[src/rtl/uart_tx.sv]
//------------------------------------------------------------------------------
// Module      : uart_tx
// Description : UART transmitter with a small input FIFO. Words arrive via a
//               valid/ready handshake and leave LSB-first as start bit, data,
//               optional even parity and one or two stop bits.
// Revision    : 1.0 - initial release
//------------------------------------------------------------------------------
`default_nettype none

module uart_tx #(
    parameter int BAUD_DIV      = 434,
    parameter int DATA_BITS     = 8,
    parameter int ENABLE_PARITY = 1,
    parameter int STOP_BITS     = 1,
    parameter int FIFO_DEPTH    = 4
) (
    input  logic                          clk,
    input  logic                          rst_n,
    input  logic [DATA_BITS-1:0]          data_in,
    input  logic                          valid_in,
    output logic                          ready_out,
    output logic                          tx,
    output logic                          busy,
    output logic [$clog2(FIFO_DEPTH):0]   fifo_count
);

    localparam int PTR_W    = $clog2(FIFO_DEPTH);
    localparam int CNT_W    = PTR_W + 1;
    localparam int STOP_LEN = STOP_BITS * BAUD_DIV;
    localparam int BAUD_W   = $clog2(STOP_LEN);
    localparam int BIT_W    = $clog2(DATA_BITS);

    localparam logic [CNT_W-1:0]  FULL_CNT  = CNT_W'(FIFO_DEPTH);
    localparam logic [BAUD_W-1:0] BAUD_LAST = BAUD_W'(BAUD_DIV - 1);
    localparam logic [BAUD_W-1:0] STOP_LAST = BAUD_W'(STOP_LEN - 1);
    localparam logic [BIT_W-1:0]  BIT_LAST  = BIT_W'(DATA_BITS - 1);

    typedef enum logic [2:0] {
        ST_IDLE   = 3'd0,
        ST_START  = 3'd1,
        ST_DATA   = 3'd2,
        ST_PARITY = 3'd3,
        ST_STOP   = 3'd4
    } state_t;

    state_t               state_q, state_d;
    logic [BAUD_W-1:0]    baud_q, baud_d;
    logic [BIT_W-1:0]     bit_q, bit_d;
    logic [DATA_BITS-1:0] shift_q, shift_d;
    logic                 par_q, par_d;
    logic                 tx_q, tx_d;
    logic                 busy_q, busy_d;
    logic [CNT_W-1:0]     count_q, count_d;
    logic [PTR_W-1:0]     wr_ptr_q, wr_ptr_d;
    logic [PTR_W-1:0]     rd_ptr_q, rd_ptr_d;
    logic [DATA_BITS-1:0] mem_q [FIFO_DEPTH];

    logic                 w_push;
    logic                 w_pop;
    logic [DATA_BITS-1:0] w_head;

    // Ready depends only on the registered occupancy, so no input reaches it.
    assign ready_out  = (count_q != FULL_CNT);
    assign w_push     = valid_in && ready_out;
    assign w_head     = mem_q[rd_ptr_q];
    assign tx         = tx_q;
    assign busy       = busy_q;
    assign fifo_count = count_q;

    // Frame sequencer: next state, baud/bit counters, shifter and line value.
    always_comb begin
        state_d = state_q;
        baud_d  = baud_q;
        bit_d   = bit_q;
        shift_d = shift_q;
        par_d   = par_q;
        tx_d    = tx_q;
        w_pop   = 1'b0;

        case (state_q)
            ST_IDLE: begin
                tx_d = 1'b1;
                if (count_q != '0) begin
                    w_pop = 1'b1;
                end
            end
            ST_START: begin
                if (baud_q == BAUD_LAST) begin
                    baud_d  = '0;
                    bit_d   = '0;
                    state_d = ST_DATA;
                    tx_d    = shift_q[0];
                end else begin
                    baud_d = baud_q + 1'b1;
                end
            end
            ST_DATA: begin
                if (baud_q == BAUD_LAST) begin
                    baud_d = '0;
                    if (bit_q == BIT_LAST) begin
                        if (ENABLE_PARITY != 0) begin
                            state_d = ST_PARITY;
                            tx_d    = par_q;
                        end else begin
                            state_d = ST_STOP;
                            tx_d    = 1'b1;
                        end
                    end else begin
                        bit_d   = bit_q + 1'b1;
                        shift_d = shift_q >> 1;
                        tx_d    = shift_q[1];
                    end
                end else begin
                    baud_d = baud_q + 1'b1;
                end
            end
            ST_PARITY: begin
                if (baud_q == BAUD_LAST) begin
                    baud_d  = '0;
                    state_d = ST_STOP;
                    tx_d    = 1'b1;
                end else begin
                    baud_d = baud_q + 1'b1;
                end
            end
            ST_STOP: begin
                // Stop time spans all stop bits in one count.
                if (baud_q == STOP_LAST) begin
                    baud_d = '0;
                    if (count_q != '0) begin
                        w_pop = 1'b1;
                    end else begin
                        state_d = ST_IDLE;
                    end
                end else begin
                    baud_d = baud_q + 1'b1;
                end
            end
            default: begin
                state_d = ST_IDLE;
                tx_d    = 1'b1;
            end
        endcase

        // A pop starts the next frame on the same edge (start bit driven now).
        if (w_pop) begin
            shift_d = w_head;
            par_d   = ^w_head;
            tx_d    = 1'b0;
            state_d = ST_START;
            baud_d  = '0;
            bit_d   = '0;
        end
    end

    // FIFO pointer and occupancy update, plus the registered busy flag.
    always_comb begin
        wr_ptr_d = w_push ? wr_ptr_q + 1'b1 : wr_ptr_q;
        rd_ptr_d = w_pop  ? rd_ptr_q + 1'b1 : rd_ptr_q;
        count_d  = count_q;
        case ({w_push, w_pop})
            2'b10:   count_d = count_q + 1'b1;
            2'b01:   count_d = count_q - 1'b1;
            default: count_d = count_q;
        endcase
        busy_d = (state_d != ST_IDLE) || (count_d != '0);
    end

    // State and control registers; reset aborts any frame and flushes the FIFO.
    always_ff @(posedge clk or negedge rst_n) begin
        if (!rst_n) begin
            state_q  <= ST_IDLE;
            baud_q   <= '0;
            bit_q    <= '0;
            shift_q  <= '0;
            par_q    <= 1'b0;
            tx_q     <= 1'b1;
            busy_q   <= 1'b0;
            count_q  <= '0;
            wr_ptr_q <= '0;
            rd_ptr_q <= '0;
        end else begin
            state_q  <= state_d;
            baud_q   <= baud_d;
            bit_q    <= bit_d;
            shift_q  <= shift_d;
            par_q    <= par_d;
            tx_q     <= tx_d;
            busy_q   <= busy_d;
            count_q  <= count_d;
            wr_ptr_q <= wr_ptr_d;
            rd_ptr_q <= rd_ptr_d;
        end
    end

    // FIFO storage; contents need no reset since the pointers define validity.
    always_ff @(posedge clk) begin
        if (w_push) begin
            mem_q[wr_ptr_q] <= data_in;
        end
    end

endmodule

`default_nettype wire
[config.mk]
export PLATFORM = ihp-sg13g2
export DESIGN_NAME = uart_tx
export DESIGN_NICKNAME = d
export VERILOG_FILES = /design/src/rtl/uart_tx.sv
export SDC_FILE = /design/constraint.sdc
export NUM_CORES = 1
export LEC_CHECK = 0
export BUFFER_PORTS_ARGS = -buffer_cell sg13g2_buf_1
export CAP_MARGIN = 20
export CORE_MARGIN = 20
export CORE_UTILIZATION = 52
export CTS_CLUSTER_DIAMETER = 60
export DETAILED_ROUTE_END_ITERATION = 16
export PLACE_DENSITY = 0.72
export REMOVE_ABC_BUFFERS = 1
export SLEW_MARGIN = 0
export SYNTH_ARGS = -nofsm -noshare
export SYNTH_HDL_FRONTEND = slang
export SYNTH_SLANG_ARGS = --single-unit
[constraint.sdc]
create_clock -name clk -period 2.5 [get_ports clk]
set_clock_uncertainty 0.1 [all_clocks]
set_input_delay 0.5 -clock clk [delete_from_list [all_inputs] [get_ports clk]]
set_output_delay 0.5 -clock clk [all_outputs]
set_load 0.02 [all_outputs]
[ihp-sg13g2_excerpts/config.mk]
# From ihp-sg13g2/config.mk (excerpt)
# A value set with ?= is a default, which the design's own settings replace.
export DONT_USE_CELLS += \
sg13g2_lgcp_1 \
sg13g2_sighold \
sg13g2_slgcp_1 \
sg13g2_dfrbp_2
export CORE_MARGIN ?= 17.5
export PLACE_DENSITY ?= 0.65
export MIN_ROUTING_LAYER    ?= Metal2
export MAX_ROUTING_LAYER    ?= Metal5
[ihp-sg13g2_excerpts/tech.lef]
# From ihp-sg13g2/lef/sg13g2_tech.lef (excerpt)
LAYER Metal1
  TYPE ROUTING ;
  DIRECTION HORIZONTAL ;
  PITCH 0.42 ;
  WIDTH 0.16 ;
END Metal1
LAYER Metal2
  TYPE ROUTING ;
  DIRECTION VERTICAL ;
  PITCH 0.48 ;
  WIDTH 0.20 ;
END Metal2
LAYER Metal3
  TYPE ROUTING ;
  DIRECTION HORIZONTAL ;
  PITCH 0.42 ;
  WIDTH 0.20 ;
END Metal3
LAYER Metal4
  TYPE ROUTING ;
  DIRECTION VERTICAL ;
  PITCH 0.48 ;
  WIDTH 0.20 ;
END Metal4
LAYER Metal5
  TYPE ROUTING ;
  DIRECTION HORIZONTAL ;
  PITCH 0.42 ;
  WIDTH 0.20 ;
END Metal5
# From ihp-sg13g2/lef/sg13g2_stdcell.lef (excerpt)
SITE CoreSite
  CLASS CORE ;
  SIZE 0.48 BY 3.78 ;
END CoreSite
[ihp-sg13g2_excerpts/setRC.tcl]
# From ihp-sg13g2/setRC.tcl (excerpt)
# Resistance in kohm and capacitance in pF, per um of wire. Final timing uses extracted values instead.
set_layer_rc -layer Metal2 -resistance 2.53519E-03 -capacitance 1.69121E-04
set_layer_rc -layer Metal3 -resistance 1.54329E-03 -capacitance 1.82832E-04
set_layer_rc -layer Metal4 -resistance 6.31424E-04 -capacitance 1.66454E-04
set_layer_rc -layer Metal5 -resistance 6.84051E-04 -capacitance 8.57431E-05
set_wire_rc -signal -resistance 2.07259E-03 -capacitance 1.73072E-04
set_wire_rc -clock -resistance 2.48603E-03 -capacitance 1.44812E-04
[ihp-sg13g2_excerpts/cells.lib]
/* Excerpt of the cell library that the flow read, with its values unchanged. It holds, for a
   selection of cell families, the type with the most total area after synthesis of run 1. Some
   cells of the worst setup path after layout of run 1 are included. Delay tables are given for some
   arcs of that path. The other tables are samples, cut to their first index points. Everything else
   is left out. */
/* ihp-sg13g2/lib/sg13g2_stdcell_typ_1p20V_25C.lib */
library (sg13g2_stdcell_typ_1p20V_25C) {
  delay_model : table_lookup;
  capacitive_load_unit (1,pf);
  leakage_power_unit : "1pW";
  time_unit : "1ns";
  voltage_unit : "1V";
  input_threshold_pct_fall : 50;
  input_threshold_pct_rise : 50;
  nom_temperature : 25;
  nom_voltage : 1.2;
  output_threshold_pct_fall : 50;
  output_threshold_pct_rise : 50;
  slew_lower_threshold_pct_fall : 20;
  slew_lower_threshold_pct_rise : 20;
  slew_upper_threshold_pct_fall : 80;
  slew_upper_threshold_pct_rise : 80;
  operating_conditions (sg13g2_stdcell_typ_1p20V_25C) {
    process : 1;
    temperature : 25;
    voltage : 1.2;
  }
  lu_table_template (TIMING_DELAY_7x7ds1) {
    variable_1 : input_net_transition;
    variable_2 : total_output_net_capacitance;
  }
  power_lut_template (passive_POWER_7x1ds1) {
    variable_1 : input_transition_time;
  }
  cell (sg13g2_dfrbpq_1) {
    area : 48.9888;
    cell_leakage_power : 510.516;
    pin (Q) {
      direction : "output";
      function : "IQ";
      max_capacitance : 0.3;
    }
    pin (CLK) {
      direction : "input";
      capacitance : 0.00276968;
      rise_capacitance : 0.00296935;
      fall_capacitance : 0.00253673;
      internal_power () {
        rise_power (passive_POWER_7x1ds1) {
          index_1 ("0.0186, 0.0966");
          values ( \
            "0.0110468, 0.0106605" \
          );
        }
      }
    }
    pin (D) {
      direction : "input";
      capacitance : 0.00141962;
      rise_capacitance : 0.00140953;
      fall_capacitance : 0.00142972;
    }
    pin (RESET_B) {
      direction : "input";
      capacitance : 0.00508666;
      rise_capacitance : 0.00509659;
      fall_capacitance : 0.00507838;
    }
    ff (IQ,IQN) {
      clear : "RESET_B'";
      clocked_on : "CLK";
      next_state : "D";
    }
  }
  cell (sg13g2_mux2_1) {
    area : 18.144;
    cell_leakage_power : 246.339;
    pin (X) {
      direction : "output";
      function : "(!S*A0)+(S*A1)";
      max_capacitance : 0.3;
    }
    pin (A0) {
      direction : "input";
      capacitance : 0.00278055;
      rise_capacitance : 0.00282301;
      fall_capacitance : 0.00273808;
    }
    pin (A1) {
      direction : "input";
      capacitance : 0.00288461;
      rise_capacitance : 0.0029269;
      fall_capacitance : 0.00284232;
    }
    pin (S) {
      direction : "input";
      capacitance : 0.00505031;
      rise_capacitance : 0.00509659;
      fall_capacitance : 0.00500403;
    }
  }
  cell (sg13g2_nand2_1) {
    area : 7.2576;
    pin (Y) {
      direction : "output";
      function : "!(A*B)";
      max_capacitance : 0.3;
      timing () {
        related_pin : "A";
        timing_sense : negative_unate;
        timing_type : combinational;
        cell_fall (TIMING_DELAY_7x7ds1) {
          index_1 ("0.0186, 0.0966, 0.174, 0.3294, 0.6408, 1.263, 2.5074");
          index_2 ("0.001, 0.0234, 0.039, 0.0648, 0.108, 0.18, 0.3");
          values ( \
            "0.0301493, 0.124142, 0.187883, 0.29313, 0.469409, 0.762919, 1.25192", \
            "0.0529312, 0.165599, 0.230177, 0.335584, 0.511926, 0.805905, 1.2946", \
            "0.0657727, 0.201198, 0.27019, 0.377409, 0.55381, 0.84744, 1.33675", \
            "0.083334, 0.257155, 0.338092, 0.455491, 0.636576, 0.930417, 1.41947", \
            "0.108238, 0.339725, 0.442995, 0.58445, 0.789091, 1.09727, 1.58804", \
            "0.142924, 0.458353, 0.594399, 0.778627, 1.03151, 1.38982, 1.91688", \
            "0.191579, 0.617376, 0.80621, 1.05328, 1.38733, 1.84044, 2.47157" \
          );
        }
      }
    }
    pin (A) {
      direction : "input";
      capacitance : 0.00288593;
      rise_capacitance : 0.00292764;
      fall_capacitance : 0.00284422;
    }
    pin (B) {
      direction : "input";
      capacitance : 0.00297812;
      rise_capacitance : 0.00309603;
      fall_capacitance : 0.0028602;
    }
  }
  cell (sg13g2_or2_1) {
    area : 9.072;
    pin (X) {
      direction : "output";
      function : "(A+B)";
      max_capacitance : 0.3;
      timing () {
        related_pin : "A";
        timing_sense : positive_unate;
        timing_type : combinational;
        cell_rise (TIMING_DELAY_7x7ds1) {
          index_1 ("0.0186, 0.0966, 0.174, 0.3294, 0.6408, 1.263, 2.5074");
          index_2 ("0.001, 0.0234, 0.039, 0.0648, 0.108, 0.18, 0.3");
          values ( \
            "0.0563667, 0.122341, 0.165774, 0.237463, 0.357008, 0.555979, 0.887581", \
            "0.0935304, 0.160028, 0.203514, 0.275138, 0.394738, 0.594669, 0.925671", \
            "0.117497, 0.184864, 0.228309, 0.299867, 0.419418, 0.618627, 0.95038", \
            "0.152188, 0.221451, 0.264793, 0.336617, 0.45612, 0.655116, 0.987167", \
            "0.198737, 0.275622, 0.318411, 0.389313, 0.508599, 0.707384, 1.03908", \
            "0.261431, 0.350174, 0.393657, 0.464476, 0.583084, 0.781821, 1.1128", \
            "0.339497, 0.449747, 0.495955, 0.566761, 0.686559, 0.884863, 1.21571" \
          );
        }
      }
    }
    pin (A) {
      direction : "input";
      capacitance : 0.00246875;
      rise_capacitance : 0.0024593;
      fall_capacitance : 0.00247819;
    }
    pin (B) {
      direction : "input";
      capacitance : 0.00229712;
      rise_capacitance : 0.00234896;
      fall_capacitance : 0.00224527;
    }
  }
  cell (sg13g2_xnor2_1) {
    area : 14.5152;
    cell_leakage_power : 194.767;
    pin (Y) {
      direction : "output";
      function : "!(A^B)";
      max_capacitance : 0.3;
    }
    pin (A) {
      direction : "input";
      capacitance : 0.00562179;
      rise_capacitance : 0.00565498;
      fall_capacitance : 0.0055886;
    }
    pin (B) {
      direction : "input";
      capacitance : 0.00508831;
      rise_capacitance : 0.00510961;
      fall_capacitance : 0.00506701;
    }
  }
}
======== Use of the excerpt's cells after synthesis of run 1 ========
cells by type
  cell              number  area (sq um)
  dfrbpq_1          65      3,184.3
  mux2_1            47      852.8
  xnor2_1           16      232.2
  nand2_1           20      145.2
  or2_1             2       18.1
  other types (25)  128     1,393.4
  all cells         278     5,826.0

======== Cell delays on the worst setup path of the routed design of run 1 ========
Loads are pin plus wire capacitance. Wire resistance can move a delay away from a plain table lookup.
start of the path
  kind .................................... reg-to-reg
  clock arrival at the launching flip-flop .. 0.3252 ns
arcs
  cell      timing arc  edges         wire delay to the input (ns)  input slew (ns)  load capacitance (pF)  arc delay (ns)
  dfrbpq_1  CLK -> Q    rise -> fall  0.0000                        0.0310           0.0356                 0.2420
  nor3_1    B -> Y      fall -> rise  0.0002                        0.1142           0.0255                 0.3228
  nand2_1   A -> Y      rise -> fall  0.0003                        0.3426           0.0081                 0.1402
  o21ai_1   A2 -> Y     fall -> rise  0.0001                        0.1068           0.0340                 0.3290
  buf_2     A -> X      rise -> rise  0.0010                        0.3569           0.0342                 0.2132
  or2_1     A -> X      rise -> rise  0.0003                        0.0862           0.0134                 0.1252
  or3_1     C -> X      rise -> rise  0.0000                        0.0686           0.0039                 0.0882
  o21ai_1   A2 -> Y     rise -> fall  0.0000                        0.0286           0.0028                 0.0502
end of the path
  arrival ................................. 1.8381 ns
  data required time ...................... 2.6079 ns
  slack ................................... 0.7698 ns

==> key figures, run 1 <==
Run status
  • Status: complete, but fails checks
  • Violated checks: max-fanout violations

Pwr
  • Total power: 4.05 mW
  • Pwr/cell area: 608 mW/mm^2
  • Max VDD drop: 0.00723 V
  • LEAKAGE: 296 nW

Drt
  • Highest routed layer: Metal4
  • Final WL: 8.44 mm
  • Metal2 Routed Length: 4.68 mm
  • Routed wl Metal3: 3.59 mm
  • DRC violations left: 0
  • Metal4 WL post-DR: 171 microns
  • Detail Route Antenna Nets: 0
  • Vias: 2130
  • Vias per inst: 5.92
  • Initial DRC Count: 109
  • DRT Pass-1 Iters: 4
  • Drt wl/cell: 23.4 microns

Cells and area
  • Share of layout cells above drive strength 1: 0.0639
  • Area Growth Syn to Fin: 14.3%
  • Nets: 358
  • Fill cells: 542
  • Fin util: 0.618
  • Ant diodes: 0

Timing
  • Max-fanout violation count: 1
  • Final setup vio count: 0
  • TNS Setup: 0 ns
  • Tmin final: 1.73 ns
  • Measured slew at the worst slew-check pin: 0.509 ns
  • Pins Over Slew Limit: 0
  • Slew HR: 0.797
  • Hold slack: 0.169 ns
  • Fmax: 578 MHz
  • RSZ-0062 raised after global routing: false
  • Final worst slack: 0.770 ns
  • Crit share post-route: 0.692
  • Hold Vio Cnt, Final: 0

Worst hold path
  • Worst Hold Class: reg2reg
  • Hold Crit Start: state_q[2]

Global routing
  • Largest net degree at the start of global routing: 17
  • Gr ovfl total: 0
  • First-pass GRT wire length: 13.5 mm
  • Initial antenna violation count: 0
  • Tot GR Track Use: 0.0569
  • Vias in the first global route: 2185

Die
  • Core ar.: 0.0108 sq mm
  • Die Y: 146 microns
  • Row cnt: 27
  • Chip Width: 146 microns
  • N_taps: 0
  • Die area: 0.0213 sq mm
  • Boundary pin count: 17
  • Initial Util: 0.541

Worst setup path
  • Most used cell, CP: o21ai_1
  • Crit path kind: reg2reg
  • R2R Path Start: fifo_count[0]
  • Worst path required time: 2.61 ns
  • CP Cell Sequence: nor3_1, nand2_1, o21ai_1, buf_2, or2_1, or3_1, o21ai_1
  • CP Buf/Inv Count: 1
  • Slowest cell on the critical path: o21ai_1
  • Worst path arrival time: 1.84 ns
  • Crit path launch: fifo_count[0]
  • Critical path peak fanout: 8
  • Slowest stage delay, CP: 0.33 ns
  • CP delay by family, top: simple AND/OR/NAND/NOR gates
  • CP Launch Type: register
  • Setup crit end kind: register

Clocking
  • CTS Buf Count: 17
  • Worst-skew pair later-pin latency: 0.33 ns
  • PostCTS Resize Cnt: 0
  • CTS Hold Bufs: 0
  • CTS tree: done
  • Worst-path clk slew: 0.03 ns
  • Clk buf depth: 2
  • Root Buffer Master: buf_4
  • Setup repair bufs after CTS: 0
  • H-tree depth: 4
  • TritonCTS Sinks: 65

Place
  • Hpwl dp: 6.16 mm
  • Number of port buffers: 16
  • Pre-CTS setup slack: 0.621 ns
  • RD Place Congestion: 0.491

Synth
  • Post-synth cell types: 30
  • Sequential fraction of the synthesis area: 0.547
  • Warnings, synthesis: 1
  • Gate Count Post-Synth: 278
  • Synthesized area per cell: 21.0 sq um
  • Top_reg_cell synth: dfrbpq_1
  • Synth Register Bits: 65
  • Cell with the most instances after synthesis: dfrbpq_1
  • Top post-synthesis cells by count: dfrbpq_1 (65), mux2_1 (47), o21ai_1 (23), nor2_1 (21), nand2_1 (20)
  • Area contributors post-synth: dfrbpq_1 (55%), mux2_1 (15%), mux4_1 (5.2%), xnor2_1 (4.0%), o21ai_1 (3.6%)
  • Largest area contributor in the netlist: dfrbpq_1
  • Area share of the largest cell type after synthesis: 0.547
  • Synthesized cell area: 0.00583 sq mm

Job
  • Max Cap Viol: 0
-- layer usage --
metal,GRT usage,up-vias
Metal1,-,1159
Metal2,0.154,942
Metal3,0.0827,29
Metal4,0,0
Metal5,0,-
-- final timing paths --
| path | slack [ns] | end | cells after the start |
|---|---|---|---|
| max | 0.77 | baud_q[5] | 7 |
| min | 0.17 | state_q[1] | 1 |
| max reg2reg | 0.77 | baud_q[5] | 7 |
| min reg2reg | 0.17 | state_q[1] | 1 |
| max in group asynchronous | 1.45 | bit_q[1] | 3 |
| min in group asynchronous | 0.31 | baud_q[2] | 1 |
-- report_power, final --
part	switching (mW)	total [mW]	internal, mW
sequential	0.196	2.20	2.01
clock	0.307	0.806	0.499
combinational	0.421	1.04	0.619
total	0.924	4.05	3.12
-- area by class of cell --
type                            count  area, sq um  share of cell area
Sequential cell                    65         3180               0.478
Multi-Input combinational cell    191         2490               0.374
Clock buffer                       17          392              0.0589
Tie cell                           32          232              0.0349
Timing Repair Buffer               30          220              0.0330
Clock inverter                     15         81.6              0.0123
Inverter                           10         54.4             0.00818
-- through the flow --
step	instances	instance area, sq um
4_1_cts	360	6660
5_1_grt	360	6660
3_5_place_dp	328	6180
6_report	360	6660
2_1_floorplan	298	5960
3_3_place_gp	328	6180
-- cell families (layout without fill, tap and decap cells) --
logic type / after synthesis / in the layout / synth area share
other: 1 / 32 / 0.00125
AOI/OAI and AO/OA: 39 / 39 / 0.0641
DFF: 65 / 65 / 0.547
buffers and inverters: 21 / 72 / 0.0243
muxes: 55 / 55 / 0.199
xor gates and xnor gates: 18 / 18 / 0.0448
and+or+nand+nor: 79 / 79 / 0.120
-- state kept, by name, indices dropped and copies added, names as in the netlist --
name        flops
tx              1
state_q         3
rd_ptr_q        2
shift_q         8
par_q           1
fifo_count      3
baud_q          9
wr_ptr_q        2
busy            1
mem_q          32
bit_q           3
-- layout by cell type (no fill, tap or decap), drive strengths merged, types with 3 or more instances in the layout --
| cell type | Yosys | final |
|---|---|---|
| nand2 | 21 | 21 |
| buf | 11 | 47 |
| mux2 | 47 | 47 |
| nor2 | 21 | 21 |
| a21oi | 11 | 11 |
| or3 | 3 | 3 |
| inv | 10 | 25 |
| tiehi | 1 | 32 |
| nand4 | 3 | 3 |
| nand2b | 8 | 8 |
| nor3 | 8 | 8 |
| mux4 | 8 | 8 |
| nand3 | 6 | 6 |
| o21ai | 23 | 23 |
| dfrbpq | 65 | 65 |
| xnor2 | 16 | 16 |
No activity file was read; power rests on OpenSTA's default activity.
==> run 2, diff against run 1 <==
--- a/config.mk
+++ b/config.mk
@@ -5,6 +5,7 @@
 export SDC_FILE = /design/constraint.sdc
 export NUM_CORES = 1
 export LEC_CHECK = 0
+export ABC_AREA = 1
 export BUFFER_PORTS_ARGS = -buffer_cell sg13g2_buf_1
 export CAP_MARGIN = 20
 export CORE_MARGIN = 20
==> constraint.sdc (replaced) <==
create_clock -name clk -period 1.7 [get_ports clk]
set_clock_uncertainty 0.1 [all_clocks]
set_input_delay 0.34 -clock clk [delete_from_list [all_inputs] [get_ports clk]]
set_output_delay 0.34 -clock clk [all_outputs]
set_load 0.02 [all_outputs]
==> key figures, run 2 <==
Worst setup path
  • Worst-case reg-to-reg path depth: 11 (was 7)
  • CP Launch Type: register (unchanged)
  • Setup crit end kind: register (unchanged)
  • Crit path kind: reg2reg (unchanged)
  • Worst path required time: 1.80 ns (was 2.61 ns)
  • Worst path arrival time: 1.62 ns (was 1.84 ns)
  • Critical path peak fanout: 8 (unchanged)

Cells and area
  • Largest regs: mem_q x32, baud_q x9, shift_q x8 (unchanged)
  • Commonest non-fill, non-tap cell in the layout: inv_1 (was dfrbpq_1)
  • Ant diodes: 0 (unchanged)
  • Number of flip-flops in the largest register: 32 (unchanged)
  • Final non-filler cell total: 488 (was 360)
  • Area Growth Syn to Fin: 16.7% (was 14.3%)
  • Biggest register: mem_q (unchanged)
  • Fin util: 0.635 (was 0.618)
  • Commonest non-fill, non-tap cells in the layout: inv_1 (69), nand2_1 (67), o21ai_1 (66), dfrbpq_1 (65), buf_1 (45) (was dfrbpq_1 (65), mux2_1 (47), tiehi (32), buf_1 (29), inv_1 (25))
  • Nets: 486 (was 358)
  • Share of layout cells above drive strength 1: 0.0779 (was 0.0639)
  • Fill cells: 590 (was 542)

Worst hold path
  • Worst Hold Class: in2reg (was reg2reg)
  • Worst Hold Path Cells: 3 (was 1)

Die
  • Chip Width: 146 microns (about the same)
  • N_taps: 0 (unchanged)
  • Core ar.: 0.0108 sq mm (about the same)
  • Row cnt: 27 (unchanged)
  • Boundary pin count: 17 (unchanged)
  • Initial Util: 0.544 (was 0.541)
  • Die area: 0.0214 sq mm (was 0.0213 sq mm)
  • Die Y: 146 microns (about the same)

Clocking
  • CTS Hold Bufs: 0 (unchanged)
  • TritonCTS Sinks: 65 (unchanged)
  • CTS tree: done (unchanged)
  • Worst-skew pair later-pin latency: 0.33 ns (about the same)
  • CTS Buf Count: 17 (unchanged)
  • Worst-path clk slew: 0.03 ns (about the same)
  • Root Buffer Master: buf_4 (unchanged)
  • Clk buf depth: 2 (unchanged)
  • H-tree depth: 4 (unchanged)

Place
  • RD Place Congestion: 0.478 (was 0.491)
  • Hpwl dp: 6.97 mm (was 6.16 mm)
  • DP Cell Count: 454 (was 328)
  • Number of port buffers: 16 (unchanged)

Run status
  • Violated checks: max-fanout violations (unchanged)
  • Status: complete, but fails checks (unchanged)

Timing
  • Max-fanout violation count: 1 (unchanged)
  • RSZ-0062 raised after global routing: false (unchanged)
  • Measured slew at the worst slew-check pin: 0.348 ns (was 0.509 ns)
  • Fmax: 659 MHz (was 578 MHz)
  • Final setup vio count: 0 (unchanged)
  • TNS Setup: 0 ns (unchanged)
  • Pins Over Slew Limit: 0 (unchanged)
  • Slew HR: 0.861 (was 0.797)
  • Crit share post-route: 0.893 (was 0.692)
  • Tmin final: 1.52 ns (was 1.73 ns)
  • Hold slack: 0.133 ns (was 0.169 ns)
  • Hold Vio Cnt, Final: 0 (unchanged)

Drt
  • Vias: 2722 (was 2130)
  • Drt wl/cell: 19.0 microns (was 23.4 microns)
  • DRC violations left: 0 (unchanged)
  • Final WL: 9.25 mm (was 8.44 mm)
  • Detail Route Antenna Nets: 0 (unchanged)
  • Initial DRC Count: 103 (was 109)
  • DRT Pass-1 Iters: 4 (unchanged)
  • Vias per inst: 5.58 (was 5.92)

Synth
  • Sequential fraction of the synthesis area: 0.541 (was 0.547)
  • Post-synth cell types: 24 (was 30)
  • Synthesized cell area: 0.00589 sq mm (was 0.00583 sq mm)
  • Synth Register Bits: 65 (unchanged)
  • Cell with the most instances after synthesis: nand2_1 (was dfrbpq_1)
  • Warnings, synthesis: 1 (unchanged)
  • Top post-synthesis cells by count: nand2_1 (67), o21ai_1 (66), dfrbpq_1 (65), inv_1 (54), a21oi_1 (29) (was dfrbpq_1 (65), mux2_1 (47), o21ai_1 (23), nor2_1 (21), nand2_1 (20))
  • Area share of the largest cell type after synthesis: 0.541 (was 0.547)
  • Gate Count Post-Synth: 390 (was 278)
  • Top_reg_cell synth: dfrbpq_1 (unchanged)
  • Largest area contributor in the netlist: dfrbpq_1 (unchanged)
  • Area contributors post-synth: dfrbpq_1 (54%), o21ai_1 (10%), nand2_1 (8.3%), inv_1 (5.0%), a21oi_1 (4.5%) (was dfrbpq_1 (55%), mux2_1 (15%), mux4_1 (5.2%), xnor2_1 (4.0%), o21ai_1 (3.6%))
  • Synthesized area per cell: 15.1 sq um (was 21.0 sq um)

Pwr
  • LEAKAGE: 276 nW (was 296 nW)
  • Max VDD drop: 0.00606 V (was 0.00723 V)
  • Pwr/cell area: 692 mW/mm^2 (was 608 mW/mm^2)

Global routing
  • Tot GR Track Use: 0.0639 (was 0.0569)
  • Initial antenna violation count: 0 (unchanged)
  • Largest net degree at the start of global routing: 17 (unchanged)
  • Metal3 Track Usage GR: 0.0997 (was 0.0827)
  • Global Route Metal4 Usage: 0.00108 (was 0)
  • Metal2 Use GR: 0.163 (was 0.154)
  • Vias in the first global route: 2801 (was 2185)
  • First-pass GRT wire length: 15.9 mm (was 13.5 mm)
  • Gr busiest metal: Metal2 (unchanged)
  • Gr ovfl total: 0 (unchanged)

Job
  • Max Cap Viol: 0 (unchanged)
-- run 2: power by group --
group / internal [mW] / switching (mW)
logic: 0.341 / 0.467
clock network: 0.734 / 0.452
registers: 2.61 / 0.160
total: 3.68 / 1.08
-- run 2: cell type report --
cell class | instances | area (sq um) | area share
clock inverter | 15 | 81.6 | 0.0119
inverter | 58 | 323 | 0.0470
timing repair buffer | 51 | 401 | 0.0583
clock buffer | 17 | 392 | 0.0570
sequential | 65 | 3180 | 0.463
tie | 32 | 232 | 0.0338
multi-input combinational | 250 | 2260 | 0.329
-- run 2: kinds of logic after synthesis --
family                 count (synthesis)  synth area share
AO/OA/AOI/OAI                        105             0.168
XOR/XNOR                              12            0.0296
buffers and inverters                 74            0.0755
flip-flops                            65             0.541
other                                  1           0.00123
AND/OR/NAND/NOR                      133             0.185
-- run 2: layer usage --
| metal | up-vias | wire length [microns] |
|---|---|---|
| Metal5 | - | 0 |
| Metal2 | 1183 | 5030 |
| Metal1 | 1479 | - |
| Metal4 | 0 | 308 |
| Metal3 | 60 | 3910 |
-- run 2: path summary, 6_finish.rpt --
| check | startpoint | end | slack [ns] |
|---|---|---|---|
| min in group asynchronous | rst_n | fifo_count[0] | 0.19 |
| max in group asynchronous | rst_n | bit_q[0] | 0.94 |
| setup reg to reg | baud_q[4] | tx | 0.18 |
| hold reg to reg | mem_q[1][5] | mem_q[1][5] | 0.19 |
| hold / removal | data_in[6] | mem_q[1][6] | 0.13 |
| setup / recovery | baud_q[4] | tx | 0.18 |
-- run 2: critical path: stages, from the launching register on --
cell	delay (ns)
dfrbpq_1	0.20
nand2_2	0.07
nor2_2	0.06
nand3_1	0.16
nand2_2	0.10
nand2_2	0.12
buf_1	0.13
inv_2	0.08
nor2b_1	0.05
nor3_1	0.17
o21ai_1	0.09
o21ai_1	0.05
-- run 2: what timing repair did --
| item | 4_1_cts | 5_1_grt |
|---|---|---|
| setup buffers | 0 | 2 |
| hold endpoints to repair | 0 | 0 |
| endpoints found under the setup margin | 0 | 8 |
| resized for setup | 0 | 1 |
-- run 2: metrics by stage --
step                setup slack [ns]  cell area [sq um]  total power, mW
finish                         0.182               6880             4.76
CTS                            0.132               6850             4.79
global route                  0.0484               6880             5.00
detailed placement             0.140               6380             3.59
global placement               0.206               6380             3.55
floorplan                      0.154               5990             3.32
==> run 3, diff against run 2 <==
--- a/config.mk
+++ b/config.mk
@@ -5,7 +5,6 @@
 export SDC_FILE = /design/constraint.sdc
 export NUM_CORES = 1
 export LEC_CHECK = 0
-export ABC_AREA = 1
 export BUFFER_PORTS_ARGS = -buffer_cell sg13g2_buf_1
 export CAP_MARGIN = 20
 export CORE_MARGIN = 20
==> key figures, run 3 (synthesis gave the netlist of run 1 again) <==
Worst setup path
  • R2R Setup Slk: 0.14 ns (was 0.18 ns)
  • Critical path peak fanout: 8 (unchanged)
  • R2r endpoint: rd_ptr_q[1] (was tx)
  • Worst path arrival time: 1.67 ns (was 1.62 ns)
  • R2R Path Start: baud_q[5] (was baud_q[4])
  • Crit path kind: reg2reg (unchanged)
  • Worst-case reg-to-reg path depth: 6 (was 11)
  • Worst path required time: 1.81 ns (was 1.80 ns)
  • Crit path launch: baud_q[5] (was baud_q[4])
  • Setup crit end kind: register (unchanged)
  • CP Launch Type: register (unchanged)

Clocking
  • PostCTS Resize Cnt: 0 (unchanged)
  • Root Buffer Master: buf_4 (unchanged)
  • CTS Buf Count: 17 (unchanged)
  • Clk buf depth: 2 (unchanged)
  • Setup repair bufs after CTS: 0 (unchanged)
  • TritonCTS Sinks: 65 (unchanged)
  • Worst-path clk slew: 0.03 ns (about the same)
  • CTS Hold Bufs: 0 (unchanged)
  • Worst-skew pair later-pin latency: 0.33 ns (about the same)
  • H-tree depth: 4 (unchanged)
  • CTS tree: done (unchanged)

Place
  • Number of port buffers: 16 (unchanged)
  • Hpwl dp: 6.20 mm (was 6.97 mm)
  • RD Place Congestion: 0.493 (was 0.478)

Timing
  • Measured slew at the worst slew-check pin: 0.328 ns (was 0.348 ns)
  • Crit share post-route: 0.915 (was 0.893)
  • Pins Over Slew Limit: 0 (unchanged)
  • Fmax: 643 MHz (was 659 MHz)
  • Slew HR: 0.869 (was 0.861)
  • Final setup vio count: 0 (unchanged)
  • Hold Vio Cnt, Final: 0 (unchanged)
  • RSZ-0062 raised after global routing: false (unchanged)
  • Max-fanout violation count: 1 (unchanged)
  • Hold slack: 0.131 ns (was 0.133 ns)
  • Tmin final: 1.56 ns (was 1.52 ns)

Drt
  • Vias: 2194 (was 2722)
  • DRC violations left: 0 (unchanged)
  • Initial DRC Count: 146 (was 103)
  • Detail Route Antenna Nets: 0 (unchanged)
  • DRT Pass-1 Iters: 4 (unchanged)
  • Vias per inst: 5.96 (was 5.58)
  • Final WL: 8.43 mm (was 9.25 mm)
  • Drt wl/cell: 22.9 microns (was 19.0 microns)

Worst hold path
  • Worst Hold Path Cells: 2 (was 3)
  • Hold Crit Start: data_in[0] (was data_in[6])
  • Hold EP: mem_q[2][0] (was mem_q[1][6])
  • Worst Hold Class: in2reg (unchanged)

Pwr
  • Total power: 5.98 mW (was 4.76 mW)
  • Max VDD drop: 0.00595 V (was 0.00606 V)
  • LEAKAGE: 291 nW (was 276 nW)
  • Pwr/cell area: 889 mW/mm^2 (was 692 mW/mm^2)

Die
  • N_taps: 0 (unchanged)
  • Chip Width: 146 microns (about the same)
  • Initial Util: 0.541 (was 0.544)
  • Die area: 0.0213 sq mm (was 0.0214 sq mm)
  • Die Y: 146 microns (about the same)
  • Boundary pin count: 17 (unchanged)
  • Core ar.: 0.0108 sq mm (about the same)
  • Row cnt: 27 (unchanged)

Global routing
  • Initial antenna violation count: 0 (unchanged)
  • First-pass GRT wire length: 13.9 mm (was 15.9 mm)
  • Largest net degree at the start of global routing: 17 (unchanged)
  • Gr ovfl total: 0 (unchanged)
  • Vias in the first global route: 2283 (was 2801)
  • Tot GR Track Use: 0.0583 (was 0.0639)

Cells and area
  • Largest regs: mem_q x32, baud_q x9, shift_q x8 (unchanged)
  • Nets: 366 (was 486)
  • Commonest non-fill, non-tap cell in the layout: dfrbpq_1 (was inv_1)
  • Ant diodes: 0 (unchanged)
  • Area Growth Syn to Fin: 15.5% (was 16.7%)
  • Commonest non-fill, non-tap cells in the layout: dfrbpq_1 (65), mux2_1 (47), buf_1 (32), tiehi (32), inv_1 (25) (was inv_1 (69), nand2_1 (67), o21ai_1 (66), dfrbpq_1 (65), buf_1 (45))
  • Biggest register: mem_q (unchanged)
  • Number of flip-flops in the largest register: 32 (unchanged)
  • Share of layout cells above drive strength 1: 0.0761 (was 0.0779)

Job
  • Max Cap Viol: 0 (unchanged)

Run status
  • Status: complete, but fails checks (unchanged)
  • Violated checks: max-fanout violations (unchanged)
-- run 3: layout make-up --
type / instances / area, sq um
Fill cell: 540 / 4050
Clock buffer: 17 / 392
Timing Repair Buffer: 38 / 292
Clock inverter: 15 / 81.6
Inverter: 10 / 54.4
Sequential cell: 65 / 3180
Tie cell: 32 / 232
Multi-Input combinational cell: 191 / 2490
-- run 3: worst max-delay path: stages (launching register included) --
cell and delay (ns):
dfrbpq_1 0.23, nand2b_1 0.12, or4_1 0.31, a21oi_1 0.23
buf_1 0.25, nand2_1 0.11, xnor2_1 0.09
-- run 3: metrics by stage --
stage / TNS (ns) / instance area [sq um] / util / instances / setup WS [ns]
6_report: 0 / 6730 / 0.624 / 368 / 0.144
5_1_grt: 0 / 6730 / 0.624 / 368 / 0.0335
4_1_cts: 0 / 6730 / 0.624 / 368 / 0.156
3_5_place_dp: 0 / 6260 / 0.580 / 336 / 0.177
3_3_place_gp: 0 / 6260 / 0.580 / 336 / 0.217
2_1_floorplan: -0.0342 / 5960 / - / 298 / -0.0342
-- run 3: how the worst max path moves through the flow --
stage,endpoint,slack [ns]
floorplan,fifo_count[1],-0.03
global placement,rd_ptr_q[1],0.22
detailed placement,shift_q[5],0.18
CTS,shift_q[5],0.16
global route,baud_q[2],0.03
finish,rd_ptr_q[1],0.14
-- run 3: power by group --
group          switching, mW  internal (mW)  total, mW
sequential             0.296           2.95       3.25
clock                  0.449          0.735       1.18
combinational          0.633          0.922       1.56
-- run 3: routing by layer --
metal,vias up,track usage,wire length (microns),part of all wire
Metal5,-,0,0,0
Metal2,978,0.153,4700,0.56
Metal4,0,0,199,0.024
Metal1,1172,-,-,-
Metal3,44,0.0882,3540,0.42
